### config.mk
export PLATFORM = ihp-sg13g2
export DESIGN_NAME = store_buffer_ctrl
export DESIGN_NICKNAME = d
export VERILOG_FILES = /design/src/rtl/sb_pkg.sv /design/src/rtl/sb_fwd_sel.sv /design/src/rtl/store_buffer_ctrl.sv
export SDC_FILE = /design/constraint.sdc
export NUM_CORES = 1
export LEC_CHECK = 0
export BUFFER_PORTS_ARGS = -buffer_cell sg13g2_buf_2
export CORE_MARGIN = 20
export CORE_UTILIZATION = 60
export DETAILED_ROUTE_END_ITERATION = 10
export PLACE_DENSITY_LB_ADDON = 0.1
export SLEW_MARGIN = 15
export SYNTH_ARGS = -nofsm -noshare
export SYNTH_HDL_FRONTEND = slang
export SYNTH_SLANG_ARGS = --single-unit
### constraint.sdc
create_clock -name clock -period 3.39 [get_ports clock]
set_input_delay 0.678 -clock clock [delete_from_list [all_inputs] [get_ports clock]]
set_output_delay 0.678 -clock clock [all_outputs]
set_load 0.05 [all_outputs]
### src/rtl/sb_pkg.sv
// Shared types and helpers for the byte-granular store buffer.
// Entry widths follow SB_ADDR_W/SB_DATA_W; keep them equal to the top-level ADDR_W/DATA_W.
package sb_pkg;

  localparam int SB_ADDR_W = 32;
  localparam int SB_DATA_W = 32;
  localparam int BE_W      = SB_DATA_W / 8;
  localparam int OFS_W     = $clog2(BE_W);
  localparam int WADDR_W   = SB_ADDR_W - OFS_W;

  typedef struct packed {
    logic                 valid;
    logic [WADDR_W-1:0]   waddr;
    logic [SB_DATA_W-1:0] data;
    logic [BE_W-1:0]      be;
  } sb_entry_t;

  function automatic logic [WADDR_W-1:0] word_addr(input logic [SB_ADDR_W-1:0] addr);
    return WADDR_W'(addr >> OFS_W);
  endfunction

endpackage

### src/rtl/sb_fwd_sel.sv
// Combinational store-to-load forwarding: per byte lane, the youngest matching
// entry (searching tail-1 back to head) supplies the byte.
module sb_fwd_sel
  import sb_pkg::*;
#(
  parameter int DEPTH = 4
) (
  input  sb_entry_t                    i_entries [DEPTH],
  input  logic [$clog2(DEPTH)-1:0]     i_head,
  input  logic [$clog2(DEPTH)-1:0]     i_tail,
  input  logic [SB_ADDR_W-1:0]         i_ld_addr,
  input  logic [BE_W-1:0]              i_ld_be,
  output logic [SB_DATA_W-1:0]         o_ld_data,
  output logic [BE_W-1:0]              o_cov
);

  localparam int PTR_W = $clog2(DEPTH);

  logic [WADDR_W-1:0] w_ld_waddr;
  logic [PTR_W-1:0]   w_idx;
  logic               w_found;
  logic               w_stop;

  assign w_ld_waddr = word_addr(i_ld_addr);

  // The first hit while walking backwards from tail-1 is the youngest store for that lane.
  always_comb begin
    o_ld_data = '0;
    o_cov     = '0;
    w_idx     = '0;
    w_found   = 1'b0;
    w_stop    = 1'b0;
    for (int lane = 0; lane < BE_W; lane++) begin
      w_found = 1'b0;
      w_stop  = 1'b0;
      for (int k = 0; k < DEPTH; k++) begin
        w_idx = i_tail - PTR_W'(k + 1);
        if (!w_stop && !w_found && i_entries[w_idx].valid &&
            (i_entries[w_idx].waddr == w_ld_waddr) && i_entries[w_idx].be[lane]) begin
          w_found     = 1'b1;
          o_cov[lane] = i_ld_be[lane];
          if (i_ld_be[lane]) begin
            o_ld_data[8*lane +: 8] = i_entries[w_idx].data[8*lane +: 8];
          end
        end
        if (w_idx == i_head) begin
          w_stop = 1'b1;
        end
      end
    end
  end

endmodule

### src/rtl/store_buffer_ctrl.sv
// Byte-granular store buffer between MEM and the D-cache FSM: in-order drain plus load forwarding.
// Optional macro SB_COALESCE_EN merges a store into the youngest entry when the word address matches.
module store_buffer_ctrl
  import sb_pkg::*;
#(
  parameter int DEPTH  = 4,
  parameter int ADDR_W = SB_ADDR_W,
  parameter int DATA_W = SB_DATA_W
) (
  input  logic                     clock,
  input  logic                     reset,
  input  logic                     enq_valid,
  output logic                     enq_ready,
  input  logic [ADDR_W-1:0]        enq_addr,
  input  logic [DATA_W-1:0]        enq_data,
  input  logic [DATA_W/8-1:0]      enq_be,
  output logic                     deq_valid,
  input  logic                     deq_ready,
  output logic [ADDR_W-1:0]        deq_addr,
  output logic [DATA_W-1:0]        deq_data,
  output logic [DATA_W/8-1:0]      deq_be,
  input  logic [ADDR_W-1:0]        ld_addr,
  input  logic [DATA_W/8-1:0]      ld_be,
  output logic [DATA_W-1:0]        ld_data,
  output logic                     ld_hit,
  output logic                     ld_partial,
  input  logic                     flush,
  output logic                     drained,
  output logic [$clog2(DEPTH):0]   count,
  output logic                     full
);

  localparam int PTR_W = $clog2(DEPTH);
  localparam int CNT_W = PTR_W + 1;

  sb_entry_t        r_entries [DEPTH];
  logic [PTR_W-1:0] r_head;
  logic [PTR_W-1:0] r_tail;
  logic [CNT_W-1:0] r_count;

  logic [PTR_W-1:0] w_tail_m1;
  sb_entry_t        w_head_e;
  sb_entry_t        w_last_e;
  logic             w_full;
  logic             w_deq_fire;
  logic             w_enq_fire;
  logic             w_be_nz;
  logic             w_coal_hit;
  logic             w_alloc;
  logic             w_merge;
  logic [BE_W-1:0]  w_cov;

  assign w_tail_m1  = r_tail - PTR_W'(1);
  assign w_head_e   = r_entries[r_head];
  assign w_last_e   = r_entries[w_tail_m1];
  assign w_full     = (r_count == CNT_W'(DEPTH));
  assign w_be_nz    = (enq_be != '0);

  assign deq_valid  = w_head_e.valid;
  assign deq_addr   = {w_head_e.waddr, {OFS_W{1'b0}}};
  assign deq_data   = w_head_e.data;
  assign deq_be     = w_head_e.be;
  assign w_deq_fire = deq_valid && deq_ready;

`ifdef SB_COALESCE_EN
  // Merging into the head while it is leaving would lose the new bytes, so allocate instead.
  assign w_coal_hit = w_last_e.valid && (w_last_e.waddr == word_addr(enq_addr)) &&
                      !((w_tail_m1 == r_head) && w_deq_fire);
  assign enq_ready  = !flush && (!w_full || w_coal_hit);
`else
  assign w_coal_hit = 1'b0;
  assign enq_ready  = !w_full && !flush;
`endif

  assign w_enq_fire = enq_valid && enq_ready;
  assign w_alloc    = w_enq_fire && w_be_nz && !w_coal_hit;
  assign w_merge    = w_enq_fire && w_be_nz && w_coal_hit;

  assign count      = r_count;
  assign full       = w_full;
  assign drained    = (r_count == '0);

  // Head and tail never collide on a write: alloc needs a free slot, merge skips a leaving head.
  always_ff @(posedge clock) begin
    if (reset) begin
      r_head  <= '0;
      r_tail  <= '0;
      r_count <= '0;
      for (int k = 0; k < DEPTH; k++) begin
        r_entries[k].valid <= 1'b0;
      end
    end else begin
      if (w_deq_fire) begin
        r_entries[r_head].valid <= 1'b0;
        r_head <= r_head + PTR_W'(1);
      end
      if (w_alloc) begin
        r_entries[r_tail] <= '{valid: 1'b1, waddr: word_addr(enq_addr), data: enq_data, be: enq_be};
        r_tail <= r_tail + PTR_W'(1);
      end
      if (w_merge) begin
        r_entries[w_tail_m1].be <= w_last_e.be | enq_be;
        for (int i = 0; i < BE_W; i++) begin
          if (enq_be[i]) begin
            r_entries[w_tail_m1].data[8*i +: 8] <= enq_data[8*i +: 8];
          end
        end
      end
      if (w_alloc && !w_deq_fire) begin
        r_count <= r_count + CNT_W'(1);
      end else if (!w_alloc && w_deq_fire) begin
        r_count <= r_count - CNT_W'(1);
      end
    end
  end

  sb_fwd_sel #(.DEPTH(DEPTH)) u_fwd_sel (
    .i_entries (r_entries),
    .i_head    (r_head),
    .i_tail    (r_tail),
    .i_ld_addr (ld_addr),
    .i_ld_be   (ld_be),
    .o_ld_data (ld_data),
    .o_cov     (w_cov)
  );

  assign ld_hit     = (w_cov == ld_be) && (ld_be != '0);
  assign ld_partial = (w_cov != '0) && (w_cov != ld_be);

endmodule

==> impl_metrics.csv, run 1 <==
group,metric,value,unit
clock_network,clk_latency,0.32,ns
routing,dr_wl_metal4,5100,um
layout,syn_to_final_growth,19.4,%
sta,drv_slew,0,
outcome,violations,"setup timing",
outcome,status,"finished with violations",
synthesis,yosysMostFrequentCell,"mux2_1",
clock_network,cts_root_buffer,"buf_8",
layout,design_area,46200,um^2
routing,drc,0,
floorplanning,die_w,294,um
min_path,min_from,"r_entries[5]",
placement,gp_congestion,0.599,
sta,setup_viol_count_final,34,
routing,avgRoutedWirePerCell,33.4,um
global_routing,first_global_vias,17800,
setup_path,reg2reg_from,"count[0]",
pwr,vdd_drop_max,0.00551,V
routing,dr.first_iter.drc_count,1174,
placement,hpwl,70500,um
clock_network,htreeDepth,3,
min_path,min_path_type,"register to register",
sta,rsz0062_at_grt,"true",
placement,placed_area,42700,um^2
synthesis,synth_cell_types,39,
floorplanning,rows,66,
min_path,min_path_cells,1,
synthesis,avgSynthCellArea,19.0,um^2
routing,dr_wl_metal3,38200,um
floorplanning,dieArea,86500,um^2
layout,diodes,0,
sta,drv_fanout,0,
synthesis,synth_area_leaders,"dfrbpq_1 (35%), mux2_1 (23%), mux4_1 (10%)",
setup_path,critical_path_class,"register to primary output",
layout,drive_gt1_share,17.0,%
floorplanning,io_pins,218,
pwr,p_leak,1410,nW
synthesis,ys_ff_latch,275,
synthesis,synth_cells,2033,
clock_network,clock_path_buffers,3,
routing,drtPass1Iterations,5,
placement,post-place-ws,-0.110,ns
floorplanning,start_util,61.2,%
global_routing,antenna_found_initial,0,
sta,worstMarginPinSlew,0.471,ns
pwr,finalPower,11.8,mW
synthesis,synth_area,38700,um^2
setup_path,required,2.71,ns
synthesis,synth_common_cells,"mux2_1 (498), dfrbpq_1 (275), buf_1 (216)",
setup_path,cp-startpoint,"r_tail[0]",
synthesis,ys.flop_type,"dfrbpq_1",
layout,finalNetCount,2765,
floorplanning,dieHeight,294,um
sta,hold_violations,0,
synthesis,ys_warn_count,1,
placement,port_buffers,211,
routing,wl_metal2,45500,um
global_routing,gr-usage-all-layers,13.1,%
synthesis,synth_top_area_share,34.8,%
floorplanning,taps,0,
synthesis,yosysTopAreaCell,"dfrbpq_1",
global_routing,overflow,0,
clock_network,cts_tree,"done",
global_routing,grt_max_degree,9,
routing,postRouteAntennaNets,0,
synthesis,synth-seq-area-share,34.8,%
setup_path,path_max_fanout,8,
job,drv_cap,0,
sta,period_needed,3.64,ns
sta,skew,0.00638,ns
pwr,power_density,255,nW/um^2
layout,final_core_util,73.1,%
clock_network,cts.reportedPaths.clkPinSlew,0.03,ns
global_routing,grt_first_pass_wirelength,133000,um
routing,vias_per_cell,6.62,
setup_path,reg2regPathDepth,10,
setup_path,crit_arrival,2.97,ns
clock_network,cts_made_buffers,44,
setup_path,cp-start-kind,"register",
routing,drt_wl_total,88800,um
sta,worst_slack,-0.255,ns
setup_path,endpoint_kind,"primary output",
clock_network,clock-sinks,275,
sta,max_freq,274,MHz
sta,max-slew-margin-rel,81.2,%
sta,min_period_over_period,108,%
floorplanning,core_area,63200,um^2
clock_network,ctsHoldBuffers,0,
routing,vias,17600,
## worst max-delay path, stage by stage, from the launching register on
cell,delay (ns)
dfrbpq_2,0.21
buf_16,0.10
buf_4,0.11
buf_8,0.09
mux4_1,0.21
nor2b_1,0.09
nor3_1,0.11
nand4_1,0.12
buf_2,0.12
or4_1,0.24
or4_1,0.27
nor2_2,0.11
buf_2,0.11
buf_8,0.08
a221oi_1,0.10
o21ai_1,0.13
a21oi_1,0.09
a221oi_1,0.15
buf_4,0.19
## logic make-up after synthesis
| group | Yosys count | share of synthesized area, % |
|---|---|---|
| mux | 606 | 33.8 |
| flops | 275 | 34.8 |
| other cells | 2 | 0.0375 |
| compound gates | 323 | 9.36 |
| xor+xnor | 136 | 5.10 |
| buf+inv | 359 | 8.67 |
| simple gates | 332 | 8.25 |
## sequential cells by signal, indices dropped and copies added (netlist names)
register / count
r_entries: 268
count: 3
r_head: 2
r_tail: 2
## cell type report
cell class / instances / area [um^2]
clock buffer: 50 / 2070
fill: 2736 / 17000
inverter: 53 / 290
multi-input combinational: 1397 / 22200
sequential: 275 / 13500
tie: 277 / 2010
timing repair buffer: 608 / 6250
## report_power, final
part           switching, mW  total, mW  internal (mW)
Clock                   1.01       2.96           1.94
Sequential             0.483       5.71           5.23
Combinational           1.60       3.15           1.54
Total                   3.10       11.8           8.71
## cells in the final DEF, fill, tap and decap left out, drive strengths merged, types with 17 or more instances in the layout
cell type,instances
a21o,39
a21oi,82
a221oi,87
a22oi,42
and2,63
buf,658
dfrbpq,275
inv,53
mux2,502
mux4,104
nand2,44
nand2b,17
nand3,26
nand4,23
nor2,52
nor3,23
nor4,26
o21ai,73
tiehi,275
xnor2,101
xor2,35
## layer usage
| metal | vias to the layer above | track usage [%] | part of all wire (%) |
|---|---|---|---|
| Metal5 | - | 0 | 0.11 |
| Metal4 | 11 | 0.653 | 5.7 |
| Metal3 | 697 | 20.4 | 43 |
| Metal2 | 8192 | 32.8 | 51 |
| Metal1 | 8721 | - | - |
## timing repair
item / CTS / global route
setup buffers: 24 / 30
pin swaps: 63 / 82
endpoints found under the setup margin: 34 / 34
resized for setup: 112 / 58
## through the flow
step	setup TNS [ns]	hold WS (ns)	instances
after global routing	-12.04	0.355	2660
after floorplan	0	0.317	2308
after CTS	-5.38	0.342	2632
final	-5.72	0.343	2660
after global placement	-0.841	0.331	2559
after detailed placement	-2.07	0.335	2559
## worst paths after layout
path | to | slack (ns)
setup / recovery | ld_data[20] | -0.25
setup reg to reg | r_entries[191] | 1.03
hold / removal | r_entries[5] | 0.34
hold reg to reg | r_entries[5] | 0.34
(Power assumes the default switching activity.)
==> run 2: changes to the inputs <==
--- a/config.mk
+++ b/config.mk
@@ -8,4 +8,6 @@
 export BUFFER_PORTS_ARGS = -buffer_cell sg13g2_buf_2
+export CELL_PAD_IN_SITES_DETAIL_PLACEMENT = 0
+export CELL_PAD_IN_SITES_GLOBAL_PLACEMENT = 1
 export CORE_MARGIN = 20
-export CORE_UTILIZATION = 60
+export CORE_UTILIZATION = 51
 export DETAILED_ROUTE_END_ITERATION = 10
==> constraint.sdc (replaced) <==
create_clock -name clock -period 3.39 [get_ports clock]
set_input_delay 0.1695 -clock clock [delete_from_list [all_inputs] [get_ports clock]]
set_output_delay 0.1695 -clock clock [all_outputs]
set_load 0.05 [all_outputs]
==> run 2 against run 1 <==
Compared with the run above:
- the flow now finishes without violations
- die area grew 15%
- first-iteration DRC count fell by 2.4%
- critical path depth down 3
- global-route usage is 1.7 points lower
- final cell count shrank 5.6%
- power shrank 0.59%
- clock skew increased by 0.0035 ns
- critical endpoint is now ld_data[19]
==> impl_metrics.csv, run 2 (synthesized netlist as in run 1, its figures left out) <==
group,metric,value,unit
outcome,status,"finished clean",
routing,drc,0,
clock_network,cts_made_buffers,44,
setup_path,cp-start-kind,"register",
routing,drtPass1Iterations,7,
global_routing,gr-usage-all-layers,11.4,%
routing,drt_wl_total,89600,um
sta,min_period_over_period,95.2,%
setup_path,required,3.22,ns
layout,drive_gt1_share,15.0,%
floorplanning,io_pins,218,
placement,port_buffers,211,
sta,period_needed,3.23,ns
layout,largest_reg_flops,268,
sta,drv_slew,0,
floorplanning,taps,0,
clock_network,cts_root_buffer,"buf_8",
global_routing,first_global_vias,17100,
placement,post-place-ws,0.223,ns
setup_path,critical_path_class,"register to primary output",
pwr,p_leak,2200,nW
setup_path,endpoint_kind,"primary output",
layout,diodes,0,
placement,gp_congestion,0.578,
routing,vias_per_cell,6.79,
layout,finalNetCount,2616,
sta,drv_fanout,0,
layout,final_cell_mix,"mux2_1 (495), tiehi (275), dfrbpq_1 (274), buf_2 (237), buf_1 (180)",
clock_network,clock_path_buffers,3,
floorplanning,rows,72,
sta,worst_slack,0.164,ns
job,drv_cap,0,
layout,top_register,"r_entries",
clock_network,htreeDepth,3,
placement,hpwl,71400,um
routing,avgRoutedWirePerCell,35.7,um
global_routing,grt_first_pass_wirelength,131000,um
sta,max_freq,310,MHz
pwr,vdd_drop_max,0.00636,V
sta,hold_violations,0,
min_path,min_path_type,"input pin to register",
sta,skew,0.00986,ns
sta,holdWs,0.0508,ns
floorplanning,die_w,316,um
routing,postRouteAntennaNets,0,
floorplanning,dieHeight,316,um
sta,setup_viol_count_final,0,
global_routing,grt_max_degree,9,
routing,vias,17000,
sta,max-slew-margin-rel,69.3,%
clock_network,clk_latency,0.33,ns
layout,final_common_cell,"mux2_1",
pwr,power_density,266,nW/um^2
floorplanning,start_util,51.7,%
sta,worstMarginPinSlew,0.770,ns
clock_network,clock-sinks,275,
global_routing,overflow,0,
setup_path,crit_arrival,3.06,ns
floorplanning,core_area,74900,um^2
clock_network,cts_tree,"done",
layout,syn_to_final_growth,13.9,%
routing,dr.first_iter.drc_count,1146,
setup_path,path_max_fanout,8,
clock_network,cts.reportedPaths.clkPinSlew,0.03,ns
clock_network,ctsHoldBuffers,0,
floorplanning,dieArea,99600,um^2
global_routing,antenna_found_initial,0,
-- run 2: area by class of cell --
| cell class | count | area, um^2 |
|---|---|---|
| fill | 3843 | 30800 |
| inverter | 53 | 290 |
| timing repair buffer | 459 | 4230 |
| clock buffer | 50 | 2070 |
| multi-input combinational | 1397 | 22000 |
| tie | 277 | 2010 |
| sequential | 275 | 13500 |
-- run 2: worst paths after layout --
check | startpoint | to | slack, ns | cells past startpoint
max | r_tail[0] | ld_data[19] | 0.16 | 15
min | enq_data[18] | r_entries[89] | 0.05 | 2
max reg2reg | count[0] | r_entries[152] | 0.80 | 10
min reg2reg | count[2] | count[2] | 0.34 | 2
-- run 2: repair_timing --
action,4_1_cts,5_1_grt
hold endpoints to repair,0,0
endpoints found under the setup margin,26,32
pin swaps,12,60
resized for setup,12,88
setup buffers,12,36
-- run 2: layer usage --
metal,wire length [um],up-vias,global-route usage [%]
Metal5,68,-,0
Metal1,-,8415,-
Metal2,47800,8041,29.3
Metal3,37800,575,17.3
Metal4,3960,13,0.433
-- run 2: where the power goes --
part	switching (mW)	total [mW]	internal, mW
clock network	1.04	2.98	1.94
logic	1.58	3.05	1.47
registers	0.480	5.71	5.23
-- run 2: critical path, stage by stage, from the launching register on --
cell and delay [ns]:
dfrbpq_1 0.20, buf_8 0.11, buf_2 0.13, mux4_1 0.24, xor2_1 0.19, nor4_2 0.18, buf_2 0.14, nand3_1 0.16
nor3_2 0.21, and4_2 0.29, buf_1 0.13, a221oi_1 0.12, o21ai_1 0.12, a21oi_1 0.09, a221oi_1 0.17, buf_4 0.20
-- run 2: stage by stage --
step | util, % | instance area (um^2) | total power, mW | instances | setup TNS [ns]
final | 58.9 | 44100 | 11.7 | 2511 | 0
after detailed placement | 55.0 | 41200 | 8.71 | 2413 | 0
after global routing | 58.9 | 44100 | 12.2 | 2511 | -0.102
after CTS | 58.0 | 43400 | 11.7 | 2475 | 0
after floorplan | - | 40700 | 7.97 | 2308 | 0
after global placement | 55.0 | 41200 | 8.64 | 2413 | 0
==> run 3: changes to the inputs <==
- ABC_AREA: unset -> 1
- CORE_UTILIZATION: 51 -> 47
==> run 3 against run 2 <==
Compared with the run above:
- sequential power rose by 4.4%
- first-iteration DRC count grew 44%
- core utilization down 5.0 points
- final cell count is 67% higher
- global-route usage increased by 1.1 points
- clock skew rose by 0.0093 ns
- critical path type unchanged
- synthesized cell count rose by 77%
- maximum frequency up 4.3%
==> impl_metrics.csv, run 3 <==
group,metric,value,unit
floorplanning,die_w,340,um
routing,postRouteAntennaNets,0,
outcome,status,"finished clean",
routing,vias,25200,
layout,final_core_util,53.9,%
clock_network,cts_made_buffers,44,
placement,dp.cells,4141,
setup_path,reg2reg_slack,1.02,ns
min_path,min_from,"reset",
synthesis,synth_area,42200,um^2
synthesis,muxShareOfSynthArea,1.33,%
sta,max_freq,323,MHz
global_routing,overflow,0,
synthesis,synth_comb_area_leader,"simple AND/OR/NAND/NOR gates",
setup_path,reg2reg_from,"count[0]",
layout,top_register,"r_entries",
pwr,p_leak,2720,nW
synthesis,yosysMostFrequentCell,"nand2_1",
setup_path,crit_family,"simple AND/OR/NAND/NOR gates",
setup_path,path_cells,"buf_4 -> buf_1 -> buf_1 -> nand2_1 -> nand2_1 -> nand2_1 -> nand2_2 -> xnor2_1 -> nand3_1 -> nor2_2 -> nand2_2 -> nor2_2 -> buf_1 -> nand2_2 -> and2_1 -> nand2_1 -> nand4_1 -> buf_2",
clock_network,clock-sinks,275,
clock_network,clock_path_buffers,3,
global_routing,first_global_vias,24000,
layout,final_cell_mix,"nand2_1 (1,280), o21ai_1 (488), buf_1 (288), tiehi (275), dfrbpq_1 (273)",
sta,drv_slew,0,
synthesis,synth_compound_area_share,16.6,%
placement,gp_congestion,0.543,
floorplanning,rows,78,
global_routing,grt_max_degree,9,
clock_network,cts_tree,"done",
layout,syn_to_final_growth,12.8,%
clock_network,ctsHoldBuffers,0,
pwr,vdd_drop_max,0.00962,V
synthesis,ys.flop_type,"dfrbpq_1",
routing,avgRoutedWirePerCell,27.3,um
sta,setup_viol_count_final,0,
setup_path,slowest_delay,0.27,ns
synthesis,ys_warn_count,1,
synthesis,avgSynthCellArea,11.7,um^2
floorplanning,taps,0,
floorplanning,start_util,47.8,%
routing,drtPass1Iterations,5,
global_routing,gr-usage-all-layers,12.5,%
setup_path,endpoint_kind,"primary output",
setup_path,crit_arrival,2.92,ns
min_path,min_path_cells,2,
layout,drive_gt1_share,10.4,%
routing,drt_wl_total,115000,um
floorplanning,core_area,88300,um^2
sta,worstMarginPinSlew,0.951,ns
sta,min_period_over_period,91.2,%
setup_path,cp-start-kind,"register",
layout,final_cells,4194,
synthesis,ys_ff_latch,275,
placement,port_buffers,211,
clock_network,cts_root_buffer,"buf_16",
floorplanning,io_pins,218,
setup_path,crit_buf_inv,5,
synthesis,synth_top_area_share,31.9,%
routing,dr.first_iter.drc_count,1651,
setup_path,reg2reg_to,"r_entries[164]",
sta,hold_violations,0,
placement,hpwl,94900,um
layout,largest_reg_flops,268,
synthesis,synth_cells,3595,
layout,diodes,0,
synthesis,synth_cell_types,35,
synthesis,synth_common_cells,"nand2_1 (1,280), o21ai_1 (488), dfrbpq_1 (275)",
global_routing,grt_first_pass_wirelength,170000,um
floorplanning,dieHeight,340,um
setup_path,crit_path_top_delay_cell,"dfrbpq_2",
setup_path,required,3.22,ns
layout,final_common_cell,"nand2_1",
synthesis,synth-simple-area-share,36.4,%
sta,period_needed,3.09,ns
sta,skew,0.0191,ns
routing,vias_per_cell,6.01,
synthesis,yosysTopAreaCell,"dfrbpq_1",
setup_path,crit_path_frequent_cell,"nand2_1",
clock_network,cts.reportedPaths.clkPinSlew,0.03,ns
clock_network,clk_latency,0.29,ns
sta,drv_fanout,0,
sta,max-slew-margin-rel,62.1,%
global_routing,antenna_found_initial,0,
setup_path,reg2regPathDepth,10,
sta,rsz0062_at_grt,"false",
job,drv_cap,0,
pwr,power_density,272,nW/um^2
synthesis,synth_xor_area_share,2.61,%
setup_path,path_max_fanout,8,
min_path,min_path_type,"input pin to register",
setup_path,critical_path_class,"register to primary output",
min_path,min_delay_worst_endpoint,"count[1]",
synthesis,synth-seq-area-share,31.9,%
synthesis,synth_area_leaders,"dfrbpq_1 (32%), nand2_1 (22%), o21ai_1 (10%)",
routing,drc,0,
floorplanning,dieArea,115000,um^2
sta,finalSetupTns,0,ns
clock_network,htreeDepth,3,
layout,finalNetCount,4299,
-- run 3: area by class of cell --
type / count / area (um^2)
multi-input combinational: 2827 / 24100
timing repair buffer: 546 / 4560
tie: 277 / 2010
sequential: 275 / 13500
clock buffer: 50 / 2270
fill: 5405 / 40700
inverter: 219 / 1220
-- run 3: metal layers --
metal	global-route usage, %	up-vias	wire length [um]
Metal2	30.9	11500	57900
Metal3	20.1	940	50400
Metal4	0.321	15	6270
Metal5	0	-	72
Metal1	-	12700	-
-- run 3: repair_timing --
item,CTS,global route
resized for setup,1,13
pin swaps,0,2
setup endpoints to repair,27,34
setup buffers,2,2
-- run 3: cell families (layout without fill, tap and decap cells) --
| family | after synthesis | count (layout) |
|---|---|---|
| and+or+nand+nor | 1974 | 1974 |
| AOI/OAI and AO/OA | 746 | 746 |
| buffers and inverters | 491 | 815 |
| DFF | 275 | 275 |
| xor gates and xnor gates | 76 | 76 |
| muxes | 31 | 31 |
| other | 2 | 277 |
-- run 3: power by group --
part / internal, mW / total (mW) / switching [mW]
clock: 2.14 / 3.24 / 1.09
sequential: 5.42 / 5.96 / 0.546
combinational: 1.28 / 3.73 / 2.46
-- run 3: per-stage QoR --
stage | total power, mW | instance area (um^2) | setup WS [ns] | hold slack, ns
after floorplan | 8.66 | 44200 | 1.22 | 0.278
after global placement | 9.55 | 45300 | 0.268 | 0.292
after detailed placement | 9.67 | 45300 | 0.265 | 0.297
after CTS | 12.9 | 47600 | 0.00630 | 0.0359
after global routing | 13.6 | 47600 | 0.00588 | 0.0301
final | 12.9 | 47600 | 0.298 | 0.0968
-- run 3: worst max-delay path by stage --
stage	from	end	slack (ns)	depth (start not counted)
6_report	r_tail[0]	ld_data[6]	0.30	18
5_1_grt	r_tail[0]	ld_data[26]	0.006	21
4_1_cts	r_tail[0]	ld_data[16]	0.006	19
3_5_place_dp	r_tail[0]	ld_data[26]	0.26	18
3_3_place_gp	r_tail[0]	ld_data[26]	0.27	18
2_1_floorplan	r_tail[0]	ld_data[6]	1.22	18
